This design was run with modified .lib files in place of the original ASAP7 PDK's. Gate delays, capacitances and power were changed (see the excerpt below), so these are not the results of the original ASAP7. The PDK's .lef, .gds and wire RC files are unchanged.

--- config.mk ---
export PLATFORM = asap7
export DESIGN_NAME = core_rr_arbiter
export DESIGN_NICKNAME = d
export VERILOG_FILES = /design/src/rtl/arb_pkg.sv /design/src/rtl/rr_pick.sv /design/src/rtl/core_rr_arbiter.sv
export SDC_FILE = /design/constraint.sdc
export NUM_CORES = 1
export LEC_CHECK = 0
export BUFFER_PORTS_ARGS = -buffer_cell BUFx3_ASAP7_75t_R
export CAP_MARGIN = 20
export CORE_UTILIZATION = 40
export CORNER = TC
export DETAILED_ROUTE_END_ITERATION = 6
export SKIP_CTS_REPAIR_TIMING = 1
export SYNTH_ARGS = -nofsm -noshare
export SYNTH_HDL_FRONTEND = slang
export SYNTH_SLANG_ARGS = --single-unit
export TC_NLDM_LIB_FILES = /design/modified/asap7sc7p5t_AO_RVT_TT_nldm_211120.lib /design/modified/asap7sc7p5t_INVBUF_RVT_TT_nldm_220122.lib /design/modified/asap7sc7p5t_OA_RVT_TT_nldm_211120.lib /design/modified/asap7sc7p5t_SIMPLE_RVT_TT_nldm_211120.lib /design/modified/asap7sc7p5t_SEQ_RVT_TT_nldm_220123.lib
--- constraint.sdc ---
# times in ps, capacitances in fF
create_clock -name clk -period 800 [get_ports clk]
set_clock_uncertainty 10 [all_clocks]
set_input_delay 0 -clock clk [delete_from_list [all_inputs] [get_ports clk]]
set_output_delay 0 -clock clk [all_outputs]
set_load 2 [all_outputs]
--- src/rtl/arb_pkg.sv ---
// Shared definitions for the rotating-priority core arbiter: FSM state
// encoding and the default sizing parameters.
package arb_pkg;

  localparam int N_REQ_DEF   = 4;
  localparam int TIMEOUT_DEF = 255;
  localparam int TO_W_DEF    = 8;

  typedef enum logic [1:0] {
    IDLE  = 2'd0,
    GRANT = 2'd1,
    GAP   = 2'd2
  } arb_state_t;

endpackage

--- src/rtl/rr_pick.sv ---
// Rotating-priority search: returns the first set request bit found when
// searching upward from (ptr+1) mod N_REQ with wrap-around. The core at ptr
// itself is examined last, so it has the lowest priority.
module rr_pick
  import arb_pkg::*;
#(
  parameter int N_REQ = N_REQ_DEF
) (
  input  logic [N_REQ-1:0]         req,
  input  logic [$clog2(N_REQ)-1:0] ptr,
  output logic [$clog2(N_REQ)-1:0] winner,
  output logic                     any_req
);

  localparam int PW = $clog2(N_REQ);

  logic [PW-1:0] idx_s;

  // Scan from the farthest candidate back to the nearest so the nearest set bit wins
  always_comb begin
    winner  = {PW{1'b0}};
    idx_s   = {PW{1'b0}};
    any_req = |req;
    for (int i = N_REQ; i >= 1; i--) begin
      idx_s  = PW'((int'(ptr) + i) % N_REQ);
      winner = req[idx_s] ? idx_s : winner;
    end
  end

endmodule

--- src/rtl/core_rr_arbiter.sv ---
// Round-robin arbiter granting one shared resource to one of N_REQ cores.
// A tenure lasts while the owner keeps requesting, has not released, and has
// not hit the TIMEOUT limit; every tenure is followed by exactly one idle GAP
// cycle so two grants can never touch.
module core_rr_arbiter
  import arb_pkg::*;
#(
  parameter int N_REQ   = N_REQ_DEF,
  parameter int TIMEOUT = TIMEOUT_DEF,
  parameter int TO_W    = TO_W_DEF
) (
  input  logic                     clk,
  input  logic                     rst,
  input  logic [N_REQ-1:0]         req,
  input  logic [N_REQ-1:0]         rel,
  output logic [N_REQ-1:0]         gnt,
  output logic [$clog2(N_REQ)-1:0] owner,
  output logic                     busy,
  output logic                     timeout
);

  localparam int              PW      = $clog2(N_REQ);
  localparam logic [TO_W-1:0] TO_LIM  = TO_W'(TIMEOUT);
  localparam logic [TO_W-1:0] CNT_MAX = {TO_W{1'b1}};
  localparam logic [PW-1:0]   PTR_RST = PW'(N_REQ - 1);

  arb_state_t        state_r, state_s;
  logic [N_REQ-1:0]  gnt_r, gnt_s;
  logic [PW-1:0]     owner_r, owner_s;
  logic              busy_r, busy_s;
  logic              timeout_r, timeout_s;
  logic [TO_W-1:0]   cnt_r, cnt_s;
  logic [PW-1:0]     ptr_r, ptr_s;
  logic [PW-1:0]     winner_s;
  logic              any_req_s;
  logic              end_s;
  logic              limit_s;

  rr_pick #(.N_REQ(N_REQ)) u_pick (
    .req     (req),
    .ptr     (ptr_r),
    .winner  (winner_s),
    .any_req (any_req_s)
  );

  // Owner gives up voluntarily (request dropped or release strobe)
  assign end_s   = ~req[owner_r] | rel[owner_r];
  // Tenure has reached the configured limit; TIMEOUT of 0 never limits
  assign limit_s = (TIMEOUT != 0) && (cnt_r == TO_LIM);

  // Next-state, next-grant and tenure-counter decisions
  always_comb begin
    state_s   = state_r;
    gnt_s     = gnt_r;
    owner_s   = owner_r;
    busy_s    = busy_r;
    timeout_s = 1'b0;
    cnt_s     = cnt_r;
    ptr_s     = ptr_r;
    case (state_r)
      IDLE, GAP: begin
        if (any_req_s) begin
          state_s = GRANT;
          gnt_s   = {{(N_REQ-1){1'b0}}, 1'b1} << winner_s;
          owner_s = winner_s;
          ptr_s   = winner_s;
          busy_s  = 1'b1;
          cnt_s   = TO_W'(1);
        end else begin
          state_s = IDLE;
          gnt_s   = {N_REQ{1'b0}};
          busy_s  = 1'b0;
          cnt_s   = {TO_W{1'b0}};
        end
      end
      GRANT: begin
        if (end_s || limit_s) begin
          state_s   = GAP;
          gnt_s     = {N_REQ{1'b0}};
          busy_s    = 1'b0;
          timeout_s = limit_s;
          cnt_s     = {TO_W{1'b0}};
        end else begin
          state_s = GRANT;
          cnt_s   = (cnt_r == CNT_MAX) ? cnt_r : cnt_r + TO_W'(1);
        end
      end
      default: begin
        state_s = IDLE;
        gnt_s   = {N_REQ{1'b0}};
        busy_s  = 1'b0;
        cnt_s   = {TO_W{1'b0}};
      end
    endcase
  end

  // State and registered outputs; reset gives core 0 first priority
  always_ff @(posedge clk) begin
    if (rst) begin
      state_r   <= IDLE;
      gnt_r     <= {N_REQ{1'b0}};
      owner_r   <= {PW{1'b0}};
      busy_r    <= 1'b0;
      timeout_r <= 1'b0;
      cnt_r     <= {TO_W{1'b0}};
      ptr_r     <= PTR_RST;
    end else begin
      state_r   <= state_s;
      gnt_r     <= gnt_s;
      owner_r   <= owner_s;
      busy_r    <= busy_s;
      timeout_r <= timeout_s;
      cnt_r     <= cnt_s;
      ptr_r     <= ptr_s;
    end
  end

  assign gnt     = gnt_r;
  assign owner   = owner_r;
  assign busy    = busy_r;
  assign timeout = timeout_r;

endmodule

--- asap7_excerpts/config.mk ---
# Some lines of asap7/config.mk
# The design's config.mk overrides what is set with ?=.
export DONT_USE_CELLS          = *x1p*_ASAP7* *xp*_ASAP7*
export DONT_USE_CELLS          += SDF* ICG*
export MIN_ROUTING_LAYER       ?= M2
export MIN_CLK_ROUTING_LAYER   ?= M4
export MAX_ROUTING_LAYER       ?= M7
--- asap7_excerpts/tech.lef ---
# Some lines of asap7/lef/asap7_tech_1x_201209.lef
LAYER M1
  TYPE ROUTING ;
  DIRECTION VERTICAL ;
  PITCH 0.036 ;
  WIDTH 0.018 ;
END M1
LAYER M2
  TYPE ROUTING ;
  DIRECTION HORIZONTAL ;
  WIDTH 0.018 ;
  PITCH 0.045 0.036 ;
END M2
LAYER M3
  TYPE ROUTING ;
  DIRECTION VERTICAL ;
  PITCH 0.036 ;
  WIDTH 0.018 ;
END M3
LAYER M4
  TYPE ROUTING ;
  DIRECTION HORIZONTAL ;
  PITCH 0.048 ;
  WIDTH 0.024 ;
END M4
LAYER M5
  TYPE ROUTING ;
  DIRECTION VERTICAL ;
  PITCH 0.048 ;
  WIDTH 0.024 ;
END M5
LAYER M6
  TYPE ROUTING ;
  DIRECTION HORIZONTAL ;
  PITCH 0.064 ;
  WIDTH 0.032 ;
END M6
LAYER M7
  TYPE ROUTING ;
  DIRECTION VERTICAL ;
  PITCH 0.064 ;
  WIDTH 0.032 ;
  TYPE ROUTING ;
  DIRECTION VERTICAL ;
END M7
# Some lines of asap7/lef/asap7sc7p5t_28_R_1x_220121a.lef
SITE asap7sc7p5t
  CLASS CORE ;
  SIZE 0.054 BY 0.270 ;
END asap7sc7p5t
--- asap7_excerpts/setRC.tcl ---
# Some lines of asap7/setRC.tcl
# kohm/um and fF/um, for estimates until the routed wires are extracted.
set_layer_rc -layer M2 -resistance 4.62311E-02 -capacitance 1.84542E-01
set_layer_rc -layer M3 -resistance 3.63251E-02 -capacitance 1.53955E-01
set_layer_rc -layer M4 -resistance 2.03083E-02 -capacitance 1.89434E-01
set_layer_rc -layer M5 -resistance 1.93005E-02 -capacitance 1.71593E-01
set_layer_rc -layer M6 -resistance 1.18619E-02 -capacitance 1.76146E-01
set_layer_rc -layer M7 -resistance 1.25311E-02 -capacitance 1.47030E-01
set_wire_rc -signal -resistance 3.23151E-02 -capacitance 1.73323E-01
set_wire_rc -clock -resistance 5.13971E-02 -capacitance 1.44549E-01
--- asap7_excerpts/modified/cells.lib ---
/* modified .lib (not the original values) */
/* An excerpt, not the whole library; the values are the modified ones that the flow read. It holds,
   for a selection of cell families, the type with the most instances after synthesis (run 1). It
   also covers part of the worst setup path after synthesis (run 1). Some of that path's arcs have
   their delay table, with only the index points near the path's slews and loads. Where several
   tables fit an arc's edges, the slowest sets its delay; tables that set no delay on this path are
   left out. The other tables are samples, cut to their first index points. Units and nominal
   conditions, the same in each file, are given once. Everything else is left out. */
/* /design/modified/asap7sc7p5t_AO_RVT_TT_nldm_211120.lib (modified) */
library (asap7sc7p5t_AO_RVT_TT_nldm_211120) {
  delay_model : table_lookup;
  capacitive_load_unit (1,ff);
  leakage_power_unit : "1pW";
  time_unit : "1ps";
  voltage_unit : "1V";
  nom_voltage : 0.7;
  lu_table_template (delay_template_7x7_x1) {
    variable_1 : input_net_transition;
    variable_2 : total_output_net_capacitance;
  }
  cell (AO221x2_ASAP7_75t_R) {
    area : 0.16038;
    pin (Y) {
      direction : output;
      function : "(A1 * A2) + (B1 * B2) + (C)";
      max_capacitance : 92.16;
      timing () {
        related_pin : "C";
        timing_sense : positive_unate;
        timing_type : combinational;
        when : "(A1 * !A2 * B1 * !B2)";
        cell_fall (delay_template_7x7_x1) {
          index_1 ("5, 10, 20");
          index_2 ("2.88, 5.76");
          values ( \
            "54.5254, 63.5495", \
            "56.2499, 65.2385", \
            "59.596, 68.6392" \
          );
        }
      }
    }
    pin (A1) {
      direction : input;
      capacitance : 0.532625;
      rise_capacitance : 0.524769;
      fall_capacitance : 0.532625;
    }
    pin (A2) {
      direction : input;
      capacitance : 0.493961;
      rise_capacitance : 0.491714;
      fall_capacitance : 0.493961;
    }
    pin (B1) {
      direction : input;
      capacitance : 0.584842;
      rise_capacitance : 0.584628;
      fall_capacitance : 0.584842;
    }
    pin (B2) {
      direction : input;
      capacitance : 0.547729;
      rise_capacitance : 0.547729;
      fall_capacitance : 0.541502;
    }
    pin (C) {
      direction : input;
      capacitance : 0.54385;
      rise_capacitance : 0.536419;
      fall_capacitance : 0.54385;
    }
  }
  cell (AO32x1_ASAP7_75t_R) {
    area : 0.11664;
    leakage_power () {
      value : 102.295;
    }
    pin (Y) {
      direction : output;
      function : "(A1 * A2 * A3) + (B1 * B2)";
      max_capacitance : 46.08;
    }
    pin (A1) {
      direction : input;
      capacitance : 0.567711;
      rise_capacitance : 0.563317;
      fall_capacitance : 0.567711;
    }
    pin (A2) {
      direction : input;
      capacitance : 0.471065;
      rise_capacitance : 0.471065;
      fall_capacitance : 0.466896;
    }
    pin (A3) {
      direction : input;
      capacitance : 0.52582;
      rise_capacitance : 0.52582;
      fall_capacitance : 0.520988;
    }
    pin (B1) {
      direction : input;
      capacitance : 0.500648;
      rise_capacitance : 0.500648;
      fall_capacitance : 0.500632;
    }
    pin (B2) {
      direction : input;
      capacitance : 0.45328;
      rise_capacitance : 0.45328;
      fall_capacitance : 0.446886;
    }
  }
}
/* /design/modified/asap7sc7p5t_INVBUF_RVT_TT_nldm_220122.lib (modified) */
library (asap7sc7p5t_INVBUF_RVT_TT_nldm_211120) {
  lu_table_template (delay_template_7x7_x1) {
    variable_1 : input_net_transition;
    variable_2 : total_output_net_capacitance;
  }
  power_lut_template (power_template_7x7_x1) {
    variable_1 : input_transition_time;
    variable_2 : total_output_net_capacitance;
  }
  cell (BUFx2_ASAP7_75t_R) {
    area : 0.0729;
    leakage_power () {
      value : 109.141;
    }
    pin (Y) {
      direction : output;
      function : "A";
      max_capacitance : 92.16;
      timing () {
        related_pin : "A";
        timing_sense : positive_unate;
        timing_type : combinational;
        cell_rise (delay_template_7x7_x1) {
          index_1 ("5, 10");
          index_2 ("1.44, 2.88");
          values ( \
            "17.6533, 21.1095", \
            "19.5063, 22.89" \
          );
        }
      }
    }
    pin (A) {
      direction : input;
      capacitance : 0.45948;
      rise_capacitance : 0.45948;
      fall_capacitance : 0.459438;
    }
  }
  cell (INVx1_ASAP7_75t_R) {
    area : 0.04374;
    leakage_power () {
      value : 56.2747;
    }
    pin (Y) {
      direction : output;
      function : "!A";
      max_capacitance : 46.08;
      internal_power () {
        related_pin : "A";
        rise_power (power_template_7x7_x1) {
          index_1 ("5, 10, 20");
          index_2 ("0.72, 1.44, 2.88");
          values ( \
            "0.0875347, 0.089825, 0.0913723", \
            "0.0836906, 0.0858514, 0.086513", \
            "0.0823428, 0.0837086, 0.0864238" \
          );
        }
      }
    }
    pin (A) {
      direction : input;
      capacitance : 0.669522;
      rise_capacitance : 0.669522;
      fall_capacitance : 0.669219;
    }
  }
  cell (INVx3_ASAP7_75t_R) {
    area : 0.0729;
    pin (Y) {
      direction : output;
      function : "!A";
      max_capacitance : 92.16;
      timing () {
        related_pin : "A";
        timing_sense : negative_unate;
        timing_type : combinational;
        cell_fall (delay_template_7x7_x1) {
          index_1 ("20, 40, 80");
          index_2 ("1.44, 2.88");
          values ( \
            "11.4051, 14.9434", \
            "14.8262, 19.7501", \
            "19.1454, 26.0097" \
          );
        }
      }
    }
    pin (A) {
      direction : input;
      capacitance : 1.90821;
      rise_capacitance : 1.907;
      fall_capacitance : 1.90821;
    }
  }
}
/* /design/modified/asap7sc7p5t_OA_RVT_TT_nldm_211120.lib (modified) */
library (asap7sc7p5t_OA_RVT_TT_nldm_211120) {
  lu_table_template (delay_template_7x7_x1) {
    variable_1 : input_net_transition;
    variable_2 : total_output_net_capacitance;
  }
  cell (OA211x2_ASAP7_75t_R) {
    area : 0.11664;
    pin (Y) {
      direction : output;
      function : "(A1 * B * C) + (A2 * B * C)";
      max_capacitance : 92.16;
      timing () {
        related_pin : "C";
        timing_sense : positive_unate;
        timing_type : combinational;
        when : "(A1 * A2 * B)";
        cell_fall (delay_template_7x7_x1) {
          index_1 ("20, 40, 80");
          index_2 ("1.44, 2.88");
          values ( \
            "62.3139, 68.3436", \
            "73.6655, 79.6863", \
            "94.8551, 100.974" \
          );
        }
      }
    }
    pin (A1) {
      direction : input;
      capacitance : 0.517378;
      rise_capacitance : 0.51211;
      fall_capacitance : 0.517378;
    }
    pin (A2) {
      direction : input;
      capacitance : 0.547922;
      rise_capacitance : 0.54765;
      fall_capacitance : 0.547922;
    }
    pin (B) {
      direction : input;
      capacitance : 0.417441;
      rise_capacitance : 0.417441;
      fall_capacitance : 0.410802;
    }
    pin (C) {
      direction : input;
      capacitance : 0.428721;
      rise_capacitance : 0.428721;
      fall_capacitance : 0.419607;
    }
  }
  cell (OA21x2_ASAP7_75t_R) {
    area : 0.10206;
    leakage_power () {
      value : 101.359;
    }
    pin (Y) {
      direction : output;
      function : "(A1 * B) + (A2 * B)";
      max_capacitance : 92.16;
    }
    pin (A1) {
      direction : input;
      capacitance : 0.587965;
      rise_capacitance : 0.579974;
      fall_capacitance : 0.587965;
    }
    pin (A2) {
      direction : input;
      capacitance : 0.619984;
      rise_capacitance : 0.618959;
      fall_capacitance : 0.619984;
    }
    pin (B) {
      direction : input;
      capacitance : 0.607013;
      rise_capacitance : 0.607013;
      fall_capacitance : 0.599018;
    }
  }
}
/* /design/modified/asap7sc7p5t_SIMPLE_RVT_TT_nldm_211120.lib (modified) */
library (asap7sc7p5t_SIMPLE_RVT_TT_nldm_211120) {
  lu_table_template (delay_template_7x7_x1) {
    variable_1 : input_net_transition;
    variable_2 : total_output_net_capacitance;
  }
  power_lut_template (power_template_7x7_x1) {
    variable_1 : input_transition_time;
    variable_2 : total_output_net_capacitance;
  }
  cell (AND2x2_ASAP7_75t_R) {
    area : 0.08748;
    leakage_power () {
      value : 136.305;
    }
    pin (Y) {
      direction : output;
      function : "(A * B)";
      max_capacitance : 92.16;
      timing () {
        related_pin : "A";
        timing_sense : positive_unate;
        timing_type : combinational;
        cell_fall (delay_template_7x7_x1) {
          index_1 ("20, 40, 80");
          index_2 ("1.44, 2.88");
          values ( \
            "31.0119, 34.8084", \
            "39.1134, 43.0193", \
            "51.2517, 55.4457" \
          );
        }
      }
      internal_power () {
        related_pin : "B";
        rise_power (power_template_7x7_x1) {
          index_1 ("5, 10");
          index_2 ("1.44, 2.88");
          values ( \
            "0.122568, 0.128117", \
            "0.120201, 0.125688" \
          );
        }
      }
    }
    pin (A) {
      direction : input;
      capacitance : 0.463993;
      rise_capacitance : 0.463993;
      fall_capacitance : 0.451299;
    }
    pin (B) {
      direction : input;
      capacitance : 0.505269;
      rise_capacitance : 0.504984;
      fall_capacitance : 0.505269;
    }
  }
  cell (NAND2x1_ASAP7_75t_R) {
    area : 0.08748;
    leakage_power () {
      value : 93.9726;
    }
    pin (Y) {
      direction : output;
      function : "(!A) + (!B)";
      max_capacitance : 46.08;
      timing () {
        related_pin : "A";
        timing_sense : negative_unate;
        timing_type : combinational;
        cell_rise (delay_template_7x7_x1) {
          index_1 ("5, 10");
          index_2 ("0.72, 1.44");
          values ( \
            "12.9714, 16.6766", \
            "15.1156, 18.9425" \
          );
        }
      }
    }
    pin (A) {
      direction : input;
      capacitance : 1.11891;
      rise_capacitance : 1.11891;
      fall_capacitance : 1.07799;
    }
    pin (B) {
      direction : input;
      capacitance : 1.11907;
      rise_capacitance : 1.11739;
      fall_capacitance : 1.11907;
    }
  }
  cell (NOR2x1_ASAP7_75t_R) {
    area : 0.08748;
    leakage_power () {
      value : 48.4171;
    }
    pin (Y) {
      direction : output;
      function : "(!A * !B)";
      max_capacitance : 46.08;
      timing () {
        related_pin : "A";
        timing_sense : negative_unate;
        timing_type : combinational;
        cell_rise (delay_template_7x7_x1) {
          index_1 ("5, 10");
          index_2 ("0.72, 1.44, 2.88");
          values ( \
            "9.68598, 12.614, 18.3823", \
            "11.2552, 14.2064, 20.0046" \
          );
        }
      }
    }
    pin (A) {
      direction : input;
      capacitance : 0.941278;
      rise_capacitance : 0.905918;
      fall_capacitance : 0.941278;
    }
    pin (B) {
      direction : input;
      capacitance : 0.956149;
      rise_capacitance : 0.956149;
      fall_capacitance : 0.953827;
    }
  }
  cell (OR4x1_ASAP7_75t_R) {
    area : 0.10206;
    leakage_power () {
      value : 80.8325;
    }
    pin (Y) {
      direction : output;
      function : "(A) + (B) + (C) + (D)";
      max_capacitance : 46.08;
      timing () {
        related_pin : "A";
        timing_sense : positive_unate;
        timing_type : combinational;
        cell_rise (delay_template_7x7_x1) {
          index_1 ("5, 10, 20");
          index_2 ("0.72, 1.44, 2.88");
          values ( \
            "10.6622, 13.0841, 17.6843", \
            "12.0012, 14.4117, 19.0161", \
            "14.304, 16.7158, 21.3263" \
          );
        }
      }
    }
    pin (A) {
      direction : input;
      capacitance : 0.542519;
      rise_capacitance : 0.542519;
      fall_capacitance : 0.539173;
    }
    pin (B) {
      direction : input;
      capacitance : 0.502188;
      rise_capacitance : 0.492377;
      fall_capacitance : 0.502188;
    }
    pin (C) {
      direction : input;
      capacitance : 0.498477;
      rise_capacitance : 0.488696;
      fall_capacitance : 0.498477;
    }
    pin (D) {
      direction : input;
      capacitance : 0.516181;
      rise_capacitance : 0.504861;
      fall_capacitance : 0.516181;
    }
  }
  cell (XOR2x2_ASAP7_75t_R) {
    area : 0.16038;
    leakage_power () {
      value : 241.688;
    }
    pin (Y) {
      direction : output;
      function : "(A * !B) + (!A * B)";
      max_capacitance : 92.16;
      timing () {
        related_pin : "A";
        timing_sense : positive_unate;
        timing_type : combinational;
        when : "!B";
        cell_rise (delay_template_7x7_x1) {
          index_1 ("5, 10, 20");
          index_2 ("1.44, 2.88, 5.76");
          values ( \
            "29.5646, 34.5786, 43.1718", \
            "31.1128, 36.1234, 44.7165", \
            "33.9835, 38.9708, 47.5339" \
          );
        }
      }
    }
    pin (A) {
      direction : input;
      capacitance : 0.727461;
      rise_capacitance : 0.662926;
      fall_capacitance : 0.727461;
    }
    pin (B) {
      direction : input;
      capacitance : 0.767904;
      rise_capacitance : 0.767904;
      fall_capacitance : 0.761826;
    }
  }
}
/* /design/modified/asap7sc7p5t_SEQ_RVT_TT_nldm_220123.lib (modified) */
library (asap7sc7p5t_SEQ_RVT_TT_nldm_220123) {
  lu_table_template (delay_template_7x7) {
    variable_1 : input_net_transition;
    variable_2 : total_output_net_capacitance;
  }
  power_lut_template (passive_power_template_7x1) {
    variable_1 : input_transition_time;
  }
  cell (DFFHQNx1_ASAP7_75t_R) {
    area : 0.2916;
    leakage_power () {
      value : 206.763;
    }
    pin (QN) {
      direction : output;
      function : "IQN";
      max_capacitance : 46.08;
      timing () {
        related_pin : "CLK";
        timing_sense : non_unate;
        timing_type : rising_edge;
        cell_rise (delay_template_7x7) {
          index_1 ("5, 10");
          index_2 ("2.88, 5.76");
          values ( \
            "63.8735, 78.1127", \
            "65.7277, 79.965" \
          );
        }
      }
    }
    pin (CLK) {
      direction : input;
      capacitance : 0.52221;
      rise_capacitance : 0.521914;
      fall_capacitance : 0.52221;
      internal_power () {
        when : "(!D * !QN)";
        fall_power (passive_power_template_7x1) {
          index_1 ("5, 10, 20");
          values ( \
            "0.573837, 0.570405, 0.564506" \
          );
        }
      }
    }
    pin (D) {
      direction : input;
      capacitance : 0.614704;
      rise_capacitance : 0.614704;
      fall_capacitance : 0.611277;
    }
    ff (IQN,IQNN) {
      clocked_on : "CLK";
      next_state : "!D";
    }
  }
}
# results with the modified .lib
==> Use of the excerpt's cells after synthesis (run 1) <==
{ "synth_cells_by_type": {"columns": ["cell_type", "n", "total_area_um2"], "rows": [
  ["DFFHQNx1", 20, 5.832],
  ["INVx1", 18, 0.787],
  ["AND2x2", 9, 0.787],
  ["OA21x2", 7, 0.714],
  ["AO32x1", 5, 0.583],
  ["NAND2x1", 5, 0.437],
  ["OR4x1", 3, 0.306],
  ["XOR2x2", 2, 0.321],
  ["NOR2x1", 2, 0.175],
  ["AO221x2", 1, 0.160],
  ["OA211x2", 1, 0.117],
  ["BUFx2", 1, 0.073],
  ["INVx3", 1, 0.073],
  ["other types (12)", 31, 3.222],
  ["total", 106, 13.589]
]} }

==> Worst setup path after synthesis (run 1), arc by arc <==
No wires, ideal clock.
{ "synth_path_start": {"path_type": "register to register", "launch_clock_arrival_ps": 0.0} }
{ "synth_arcs": {"columns": ["cell_type", "pins", "edges", "in_slew_ps", "load_fF", "cell_delay_ps", "t_out_ps"], "rows": [
  ["DFFHQNx1", "CLK to QN", "rise to rise", 0.0, 4.02, 67.7, 67.7],
  ["INVx3", "A to Y", "rise to fall", 49.8, 2.22, 18.8, 86.5],
  ["OA211x2", "C to Y", "fall to fall", 21.0, 0.54, 59.1, 145.6],
  ["AO221x2", "C to Y", "fall to fall", 18.5, 3.40, 60.7, 206.4],
  ["AND2x2", "A to Y", "fall to fall", 29.1, 0.89, 33.2, 239.6],
  ["AO32x1", "B2 to Y", "fall to fall", 10.6, 0.61, 40.5, 280.1]
]} }
{ "synth_capture": {"arrival_time_ps": 280.1, "t_required_ps": 781.7, "slack_ps": 501.6} }

# results with the modified .lib
==> results of run 1 <==
cell usage after synthesis, types with 2 or more instances:
library cell and number:
AND3x1 9, OA21x2 7, AO21x1 4, OR3x1 3
OAI21x1 3, AND2x2 9, AO32x1 5, DFFHQNx1 20
NOR2x1 2, INVx1 18, AOI21x1 2, NAND2x1 5
AND4x1 4, OR4x1 3, XOR2x2 2
layer usage:
layer,up-vias,track usage,wire (um)
M1,419,-,-
M2,526,0.119,107
M3,37,0.0782,97
M4,8,0.0188,23
M5,0,0.0209,7
M6,0,0,0
M7,-,0,0
worst max-delay path by stage:
stage	startpoint	to	depth (start not counted)
3_3_place_gp	ptr_r[1]$_SDFFE_PP1P_	gnt[0]$_SDFFE_PP0P_	5
4_1_cts	ptr_r[1]$_SDFFE_PP1P_	gnt[0]$_SDFFE_PP0P_	5
2_1_floorplan	ptr_r[1]$_SDFFE_PP1P_	gnt[0]$_SDFFE_PP0P_	5
6_report	ptr_r[1]$_SDFFE_PP1P_	owner[1]$_SDFFE_PP0P_	6
3_5_place_dp	ptr_r[1]$_SDFFE_PP1P_	gnt[0]$_SDFFE_PP0P_	5
5_1_grt	ptr_r[1]$_SDFFE_PP1P_	owner[1]$_SDFFE_PP0P_	6
logic make-up (layout without fill, tap and decap cells):
kind of cell | Yosys count | after routing | share of synthesized area
compound gates | 25 | 25 | 0.210
flops | 20 | 20 | 0.429
xor+xnor | 2 | 2 | 0.0236
simple gates | 39 | 39 | 0.268
buf+inv | 20 | 44 | 0.0687
layout make-up:
type,instances,area (um^2)
inverters,19,0.860
fillers,186,15.8
multi-input cells,66,6.82
clock buffers,4,0.423
flip-flops and latches,20,5.83
repair buffers,21,1.78
well taps,42,1.22
worst max-delay path: stages, from the launching register on:
cell and delay [ps]:
DFFHQNx1 82, INVx3 21, OA211x2 61, AO221x2 62, OA21x2 44, NOR2x1 11
BUFx2 18
registers in the layout (all words and copies together) (netlist names):
signal and cells:
busy 1, cnt_r 8, gnt 4, owner 2, ptr_r 2, state_r 2, timeout 1
stage by stage:
| step | setup slack (ps) | area [um^2] | utilization | hold WS [ps] | total power [mW] |
|---|---|---|---|---|---|
| 3_3_place_gp | 494 | 16.2 | 0.495 | 6.43 | 0.0468 |
| 5_1_grt | 474 | 16.9 | 0.517 | 6.38 | 0.0680 |
| 2_1_floorplan | 502 | 13.6 | - | -12.9 | 0.0429 |
| 4_1_cts | 490 | 16.7 | 0.508 | -53.2 | 0.0660 |
| 3_5_place_dp | 492 | 16.2 | 0.495 | 6.84 | 0.0468 |
| 6_report | 483 | 16.9 | 0.517 | 6.34 | 0.0660 |
where the power goes:
part	leakage (nW)	switching (mW)	internal (mW)
registers	4.00	0.00159	0.0317
clock network	0.409	0.00938	0.0107
logic	7.70	0.00673	0.00601
==> results.yml, run 1 <==
cells_and_area:
  drive_gt1_frac: 0.369
  layout_commonest_cell: "DFFHQNx1"
  antenna_cells: 0
  fin_nets: 141
  layout_common_cells: "DFFHQNx1 (20), INVx1 (18), BUFx3 (17)"
  final_cells: 172
  area_growth_pct: 24.7
logic_synthesis:
  synth_largest_area_cell: "DFFHQNx1"
  netlist.area_leader.share: 0.429
  syn_avg_cell_area_um2: 0.128
  syn_area_um2: 13.6
  yosys_warnings: 1
  syn_nets: 116
  synth_ff_type: "DFFHQNx1"
  synthCells: 106
  synthTopCellsByArea: "DFFHQNx1 (43%), AND2x2 (5.8%), AND3x1 (5.8%)"
  yosysSeqAreaShare: 0.429
  synth_cell_type_count: 25
  ys_ff_latch: 20
  synth-async-reset-ratio: 0
timing:
  drv_slew: 0
  rsz0062_at_grt: "false"
  finalSetupViolCount: 0
  slew_headroom: 0.629
  period_share: 0.396
  timing.final.crit_period_ps: 317
  tns_ps: 0
  max_freq_ghz: 3.16
  worstMarginPinSlew_ps: 119
  hold_viol: 0
global_route:
  overflow: 0
  grt_pass1_wl_um: 365
  grt_pass1_vias: 878
  grt_usage: 0.0475
  grt_max_degree: 14
floorplanning:
  dieWidth_um: 7.83
  start_util: 0.415
  placementRows: 21
  die_h_um: 7.83
  ios: 18
  die-area_um2: 61.3
  core_area_um2: 32.8
worst_setup_path:
  r2r_setup_slack_ps: 483
  r2r-start: "ptr_r[1]$_SDFFE_PP1P_"
  r2r_cells: 6
  cp_max_fo: 5
  critPathArrivalTime_ps: 347
  end_kind: "register"
  rr_endpoint: "owner[1]$_SDFFE_PP0P_"
  critical_path_class: "reg2reg"
  critPathLaunchType: "register"
  cp.required_ps: 830
clocking:
  path_clk_slew_ps: 37
  clock_latency_ps: 48
  clockBufferDepth: 2
  numCtsBuffers: 3
  cts_root_buf: "BUFx2"
  cts_tree: "built"
  clock-sinks: 20
  cts_htree_levels: 1
placed_design:
  dpl.hpwl_um: 175
  dp_cells: 164
  portBuffers: 17
  routabilityCongestion: 0.489
drt:
  vias: 990
  dr.pass1.iters: 2
  avgRoutedWirePerCell_um: 1.37
  vias_per_cell: 5.76
  ant_nets: 0
  drc: 0
  wirelength_um: 235
  drt_iter0_drc: 21
worst_hold_path:
  hp-start: "req[2]"
  hp-class: "in2reg"
  hold_end: "ptr_r[0]$_SDFFE_PP1P_"
  hold_depth: 4
power_and_ir_drop:
  leakagePower_nw: 12.1
  p_per_area_mw_per_mm2: 3900
  max-vdd-ir-drop_mv: 1.65
job:
  max-cap-violations: 0
run_status:
  outcome: "finished clean"
Power figures use the tool's default switching activity.
==> run 2: changes to the inputs <==
clock period = 275 ps   (was 800 ps; I/O delays follow)
# results with the modified .lib
==> run 2 against run 1 <==
Effect of this change:
- the run now ends with negative setup slack unresolved
- combinational power increased to 3.8 times the previous value
- global-route usage is 0.27 points higher
- utilization rose by 3.5 points
- via count is 7.8% higher
- critical endpoint is now gnt[0]$_SDFFE_PP0P_
==> results.yml, run 2 (synthesis results as in run 1) <==
power_and_ir_drop:
  power.share.sequential: 0.518
  swShare: 0.284
  combPwrFrac: 0.266
  p_per_area_mw_per_mm2: 10100
  leakagePower_nw: 13.6
  switchingPower_mw: 0.0521
  max-vdd-ir-drop_mv: 4.87
  pwr-share-clk: 0.216
  p_int_mw: 0.131
placed_design:
  dp_slack_ps: -17.2
  dpl.hpwl_um: 186
  routabilityCongestion: 0.488
  dp_cells: 174
  portBuffers: 17
  placed_area_um2: 17.1
job:
  max-cap-violations: 0
run_status:
  violations: "negative setup slack"
  outcome: "finished, violations left"
worst_hold_path:
  hp-class: "in2reg"
  hp-start: "req[2]"
worst_setup_path:
  critPathArrivalTime_ps: 332
  critPathLaunchType: "register"
  r2r-start: "ptr_r[1]$_SDFFE_PP1P_"
  r2r_setup_slack_ps: -18
  end_kind: "register"
  critical_path_class: "reg2reg"
  cp_max_fo: 4
  cp-startpoint: "ptr_r[1]$_SDFFE_PP1P_"
  cp.required_ps: 314
clocking:
  path_clk_slew_ps: 35
  cts_tree: "built"
  clock_latency_ps: 47
  cts_htree_levels: 1
  cts_root_buf: "BUFx2"
  clockBufferDepth: 2
  numCtsBuffers: 3
  clock-sinks: 20
cells_and_area:
  largest_reg_flops: 8
  layout_commonest_cell: "BUFx3"
  fin_util: 0.552
  multiInputGateArea_um2: 6.82
  antenna_cells: 0
  drive_gt1_frac: 0.444
  final_cells: 186
  nFillCells: 185
  layout_common_cells: "BUFx3 (32), DFFHQNx1 (20), INVx1 (16)"
  fin_nets: 156
  largest-register: "cnt_r"
  register_area_um2: 5.83
  area_growth_pct: 33.0
  design_area_um2: 18.1
timing:
  timing.final.crit_period_ps: 293
  period_share: 1.06
  max_freq_ghz: 3.41
  hold_viol: 0
  slew_headroom: 0.768
  drv_slew: 0
  holdWs_ps: 7.13
  worstMarginPinSlew_ps: 74.3
  fin_ws_ps: -17.9
  rsz0062_at_grt: "true"
  finalSetupViolCount: 6
drt:
  wirelength_um: 244
  drt_iter0_drc: 8
  drc: 0
  avgRoutedWirePerCell_um: 1.31
  vias: 1067
  vias_per_cell: 5.74
  ant_nets: 0
  dr.pass1.iters: 2
global_route:
  grt_pass1_wl_um: 389
  grt_max_degree: 11
  grt_usage: 0.0502
  grt_pass1_vias: 946
  overflow: 0
floorplanning:
  die_h_um: 7.83
  die-area_um2: 61.3
  start_util: 0.415
  ios: 18
  core_area_um2: 32.8
  dieWidth_um: 7.83
  placementRows: 21
-- run 2: changes by cell type in the layout (fill, tap and decap cells not counted), sizes merged --
cell and change:
BUF +14
-- run 2: stage by stage --
step	total power, mW	setup TNS (ps)
2_1_floorplan	0.125	-80.0
3_3_place_gp	0.142	-57.3
3_5_place_dp	0.143	-65.8
4_1_cts	0.180	-74.3
5_1_grt	0.189	-141
6_report	0.183	-63.9
-- run 2: final timing paths --
check | depth (start not counted) | end
worst min-delay path | 4 | ptr_r[0]$_SDFFE_PP1P_
worst min register to register | 2 | cnt_r[4]$_SDFF_PP0_
worst max-delay path | 5 | gnt[0]$_SDFFE_PP0P_
worst max register to register | 5 | gnt[0]$_SDFFE_PP0P_
-- run 2: power groups by stage --
stage                     Sequential (mW)  Combinational, mW  Clock, mW
after floorplan                     0.100             0.0249          0
final                              0.0950             0.0488     0.0395
after global routing               0.0952             0.0513     0.0421
after detailed placement           0.0989             0.0438          0
after global placement             0.0989             0.0436          0
after CTS                          0.0951             0.0440     0.0406
-- run 2: area by class of cell --
| cell class | count | area share |
|---|---|---|
| inverters | 19 | 0.0492 |
| clock buffers | 3 | 0.0121 |
| repair buffers | 36 | 0.171 |
| flip-flops and latches | 20 | 0.323 |
| well taps | 42 | 0.0677 |
| multi-input cells | 66 | 0.377 |
-- run 2: per-layer routing --
metal	GRT usage	wire length, um	part of all wire	vias up
M7	0	0	0	-
M6	0	0	0	0
M5	0.0151	3	0.012	0
M4	0.0222	23	0.094	5
M3	0.0851	103	0.42	39
M2	0.126	114	0.47	575
M1	-	-	-	448
-- run 2: worst max-delay path, stage by stage (launching register included) --
cell	delay (ps)
DFFHQNx1	79
INVx3	15
OA211x2	54
AO221x2	61
AND2x2	33
AO32x1	42
==> run 3: changes to the inputs <==
REMOVE_ABC_BUFFERS = 1   (was unset)
# results with the modified .lib
==> run 3 against run 2 <==
Effect of this change:
- the flow still finishes with violations (negative setup slack)
- total power rose by 11%
- clock power up 50%
- global-route usage rose by 0.073 points
- sequential share of layout area down 0.51 points
- critical path depth unchanged
- clock-buffer cell count increased by 1
- non-clock buffer count increased by 1
- largest cell class unchanged
- fmax is 2.7% higher
- cell area is 1.6% higher
- first-iteration DRC count is 130% higher
- wire length rose by 1.2%
- utilization grew 0.89 points
==> results.yml, run 3 (synthesis results as in run 1) <==
run_status:
  outcome: "finished, violations left"
  violations: "negative setup slack"
cells_and_area:
  area_growth_pct: 35.2
  fin_util: 0.561
  layout_commonest_cell: "BUFx3"
  layout_common_cells: "BUFx3 (33), DFFHQNx1 (20), INVx1 (16)"
  largest_reg_flops: 8
  drive_gt1_frac: 0.452
  largest-register: "cnt_r"
  fin_nets: 157
  antenna_cells: 0
worst_hold_path:
  hp-start: "req[2]"
  hold_end: "ptr_r[0]$_SDFFE_PP1P_"
  hold_depth: 4
  hp-class: "in2reg"
placed_design:
  dp_slack_ps: -13.2
  portBuffers: 17
  dpl.hpwl_um: 188
  routabilityCongestion: 0.489
timing:
  fin_ws_ps: -10.2
  timing.final.crit_period_ps: 285
  period_share: 1.04
  holdWs_ps: 7.02
  slew_headroom: 0.797
  hold_viol: 0
  max_freq_ghz: 3.51
  tns_ps: -38.9
  rsz0062_at_grt: "true"
  drv_slew: 0
  finalSetupViolCount: 6
  worstMarginPinSlew_ps: 64.8
floorplanning:
  start_util: 0.415
  die-area_um2: 61.3
  dieWidth_um: 7.83
  die_h_um: 7.83
  core_area_um2: 32.8
  ios: 18
  placementRows: 21
worst_setup_path:
  rr_endpoint: "gnt[1]$_SDFFE_PP0P_"
  critPathLaunchType: "register"
  cp_max_fo: 3
  end_kind: "register"
  r2r_cells: 5
  r2r_setup_slack_ps: -10
  critPathArrivalTime_ps: 326
  critical_path_class: "reg2reg"
  cp-startpoint: "ptr_r[1]$_SDFFE_PP1P_"
  r2r-start: "ptr_r[1]$_SDFFE_PP1P_"
  cp.required_ps: 316
clocking:
  clock-sinks: 20
  cts_htree_levels: 1
  cts_root_buf: "BUFx2"
  clockBufferDepth: 2
  numCtsBuffers: 3
  clock_latency_ps: 49
  path_clk_slew_ps: 37
  cts_tree: "built"
drt:
  vias_per_cell: 5.64
  dr.pass1.iters: 2
  wirelength_um: 247
  vias: 1060
  avgRoutedWirePerCell_um: 1.31
  drc: 0
  ant_nets: 0
  drt_iter0_drc: 18
global_route:
  grt_pass1_wl_um: 396
  overflow: 0
  grt_usage: 0.0509
  grt_pass1_vias: 979
  grt_max_degree: 12
power_and_ir_drop:
  p_per_area_mw_per_mm2: 11100
  leakagePower_nw: 13.9
  max-vdd-ir-drop_mv: 5.41
job:
  max-cap-violations: 0
-- run 3: changes by cell type in the layout (fill, tap and decap cells not counted), sizes merged --
cell / previous run / this run
BUF: 39 / 41
-- run 3: cell type report --
| class | instances | area [um^2] |
|---|---|---|
| tap | 42 | 1.22 |
| fill | 200 | 14.4 |
| clock buffer | 4 | 0.423 |
| timing repair buffer | 37 | 3.18 |
| inverter | 19 | 0.889 |
| sequential | 20 | 5.83 |
| multi-input combinational | 66 | 6.82 |
-- run 3: critical path, stage by stage (launching register included) --
cell and delay [ps]:
DFFHQNx1 72, BUFx3 28, OA21x2 35, AO21x1 37
AO221x1 55, AO32x1 51
-- run 3: power breakdown --
group	switching, mW	total, mW	internal (mW)
logic	0.0237	0.0504	0.0267
clock network	0.0282	0.0592	0.0310
registers	0.00248	0.0945	0.0921
total	0.0544	0.204	0.150
-- run 3: per-stage QoR --
step           area, um^2  total power, mW  std cells
6_report             18.4            0.204        188
5_1_grt              18.4            0.211        188
4_1_cts              17.7            0.200        180
3_5_place_dp         17.3            0.144        176
3_3_place_gp         17.3            0.144        176
2_1_floorplan        13.5            0.125        105
-- run 3: worst max path at each step --
stage	to	slack [ps]	cells past startpoint
after detailed placement	gnt[0]$_SDFFE_PP0P_	-13	5
after global routing	gnt[3]$_SDFFE_PP0P_	-16	5
after floorplan	gnt[0]$_SDFFE_PP0P_	-23	5
final	gnt[1]$_SDFFE_PP0P_	-10	5
after global placement	gnt[2]$_SDFFE_PP0P_	-11	5
after CTS	gnt[2]$_SDFFE_PP0P_	-15	5
-- run 3: metal layers --
layer  track usage  wire (um)
M2           0.124        114
M3          0.0894        108
M4          0.0201         17
M5          0.0180          7
M6               0          0
M7               0          0
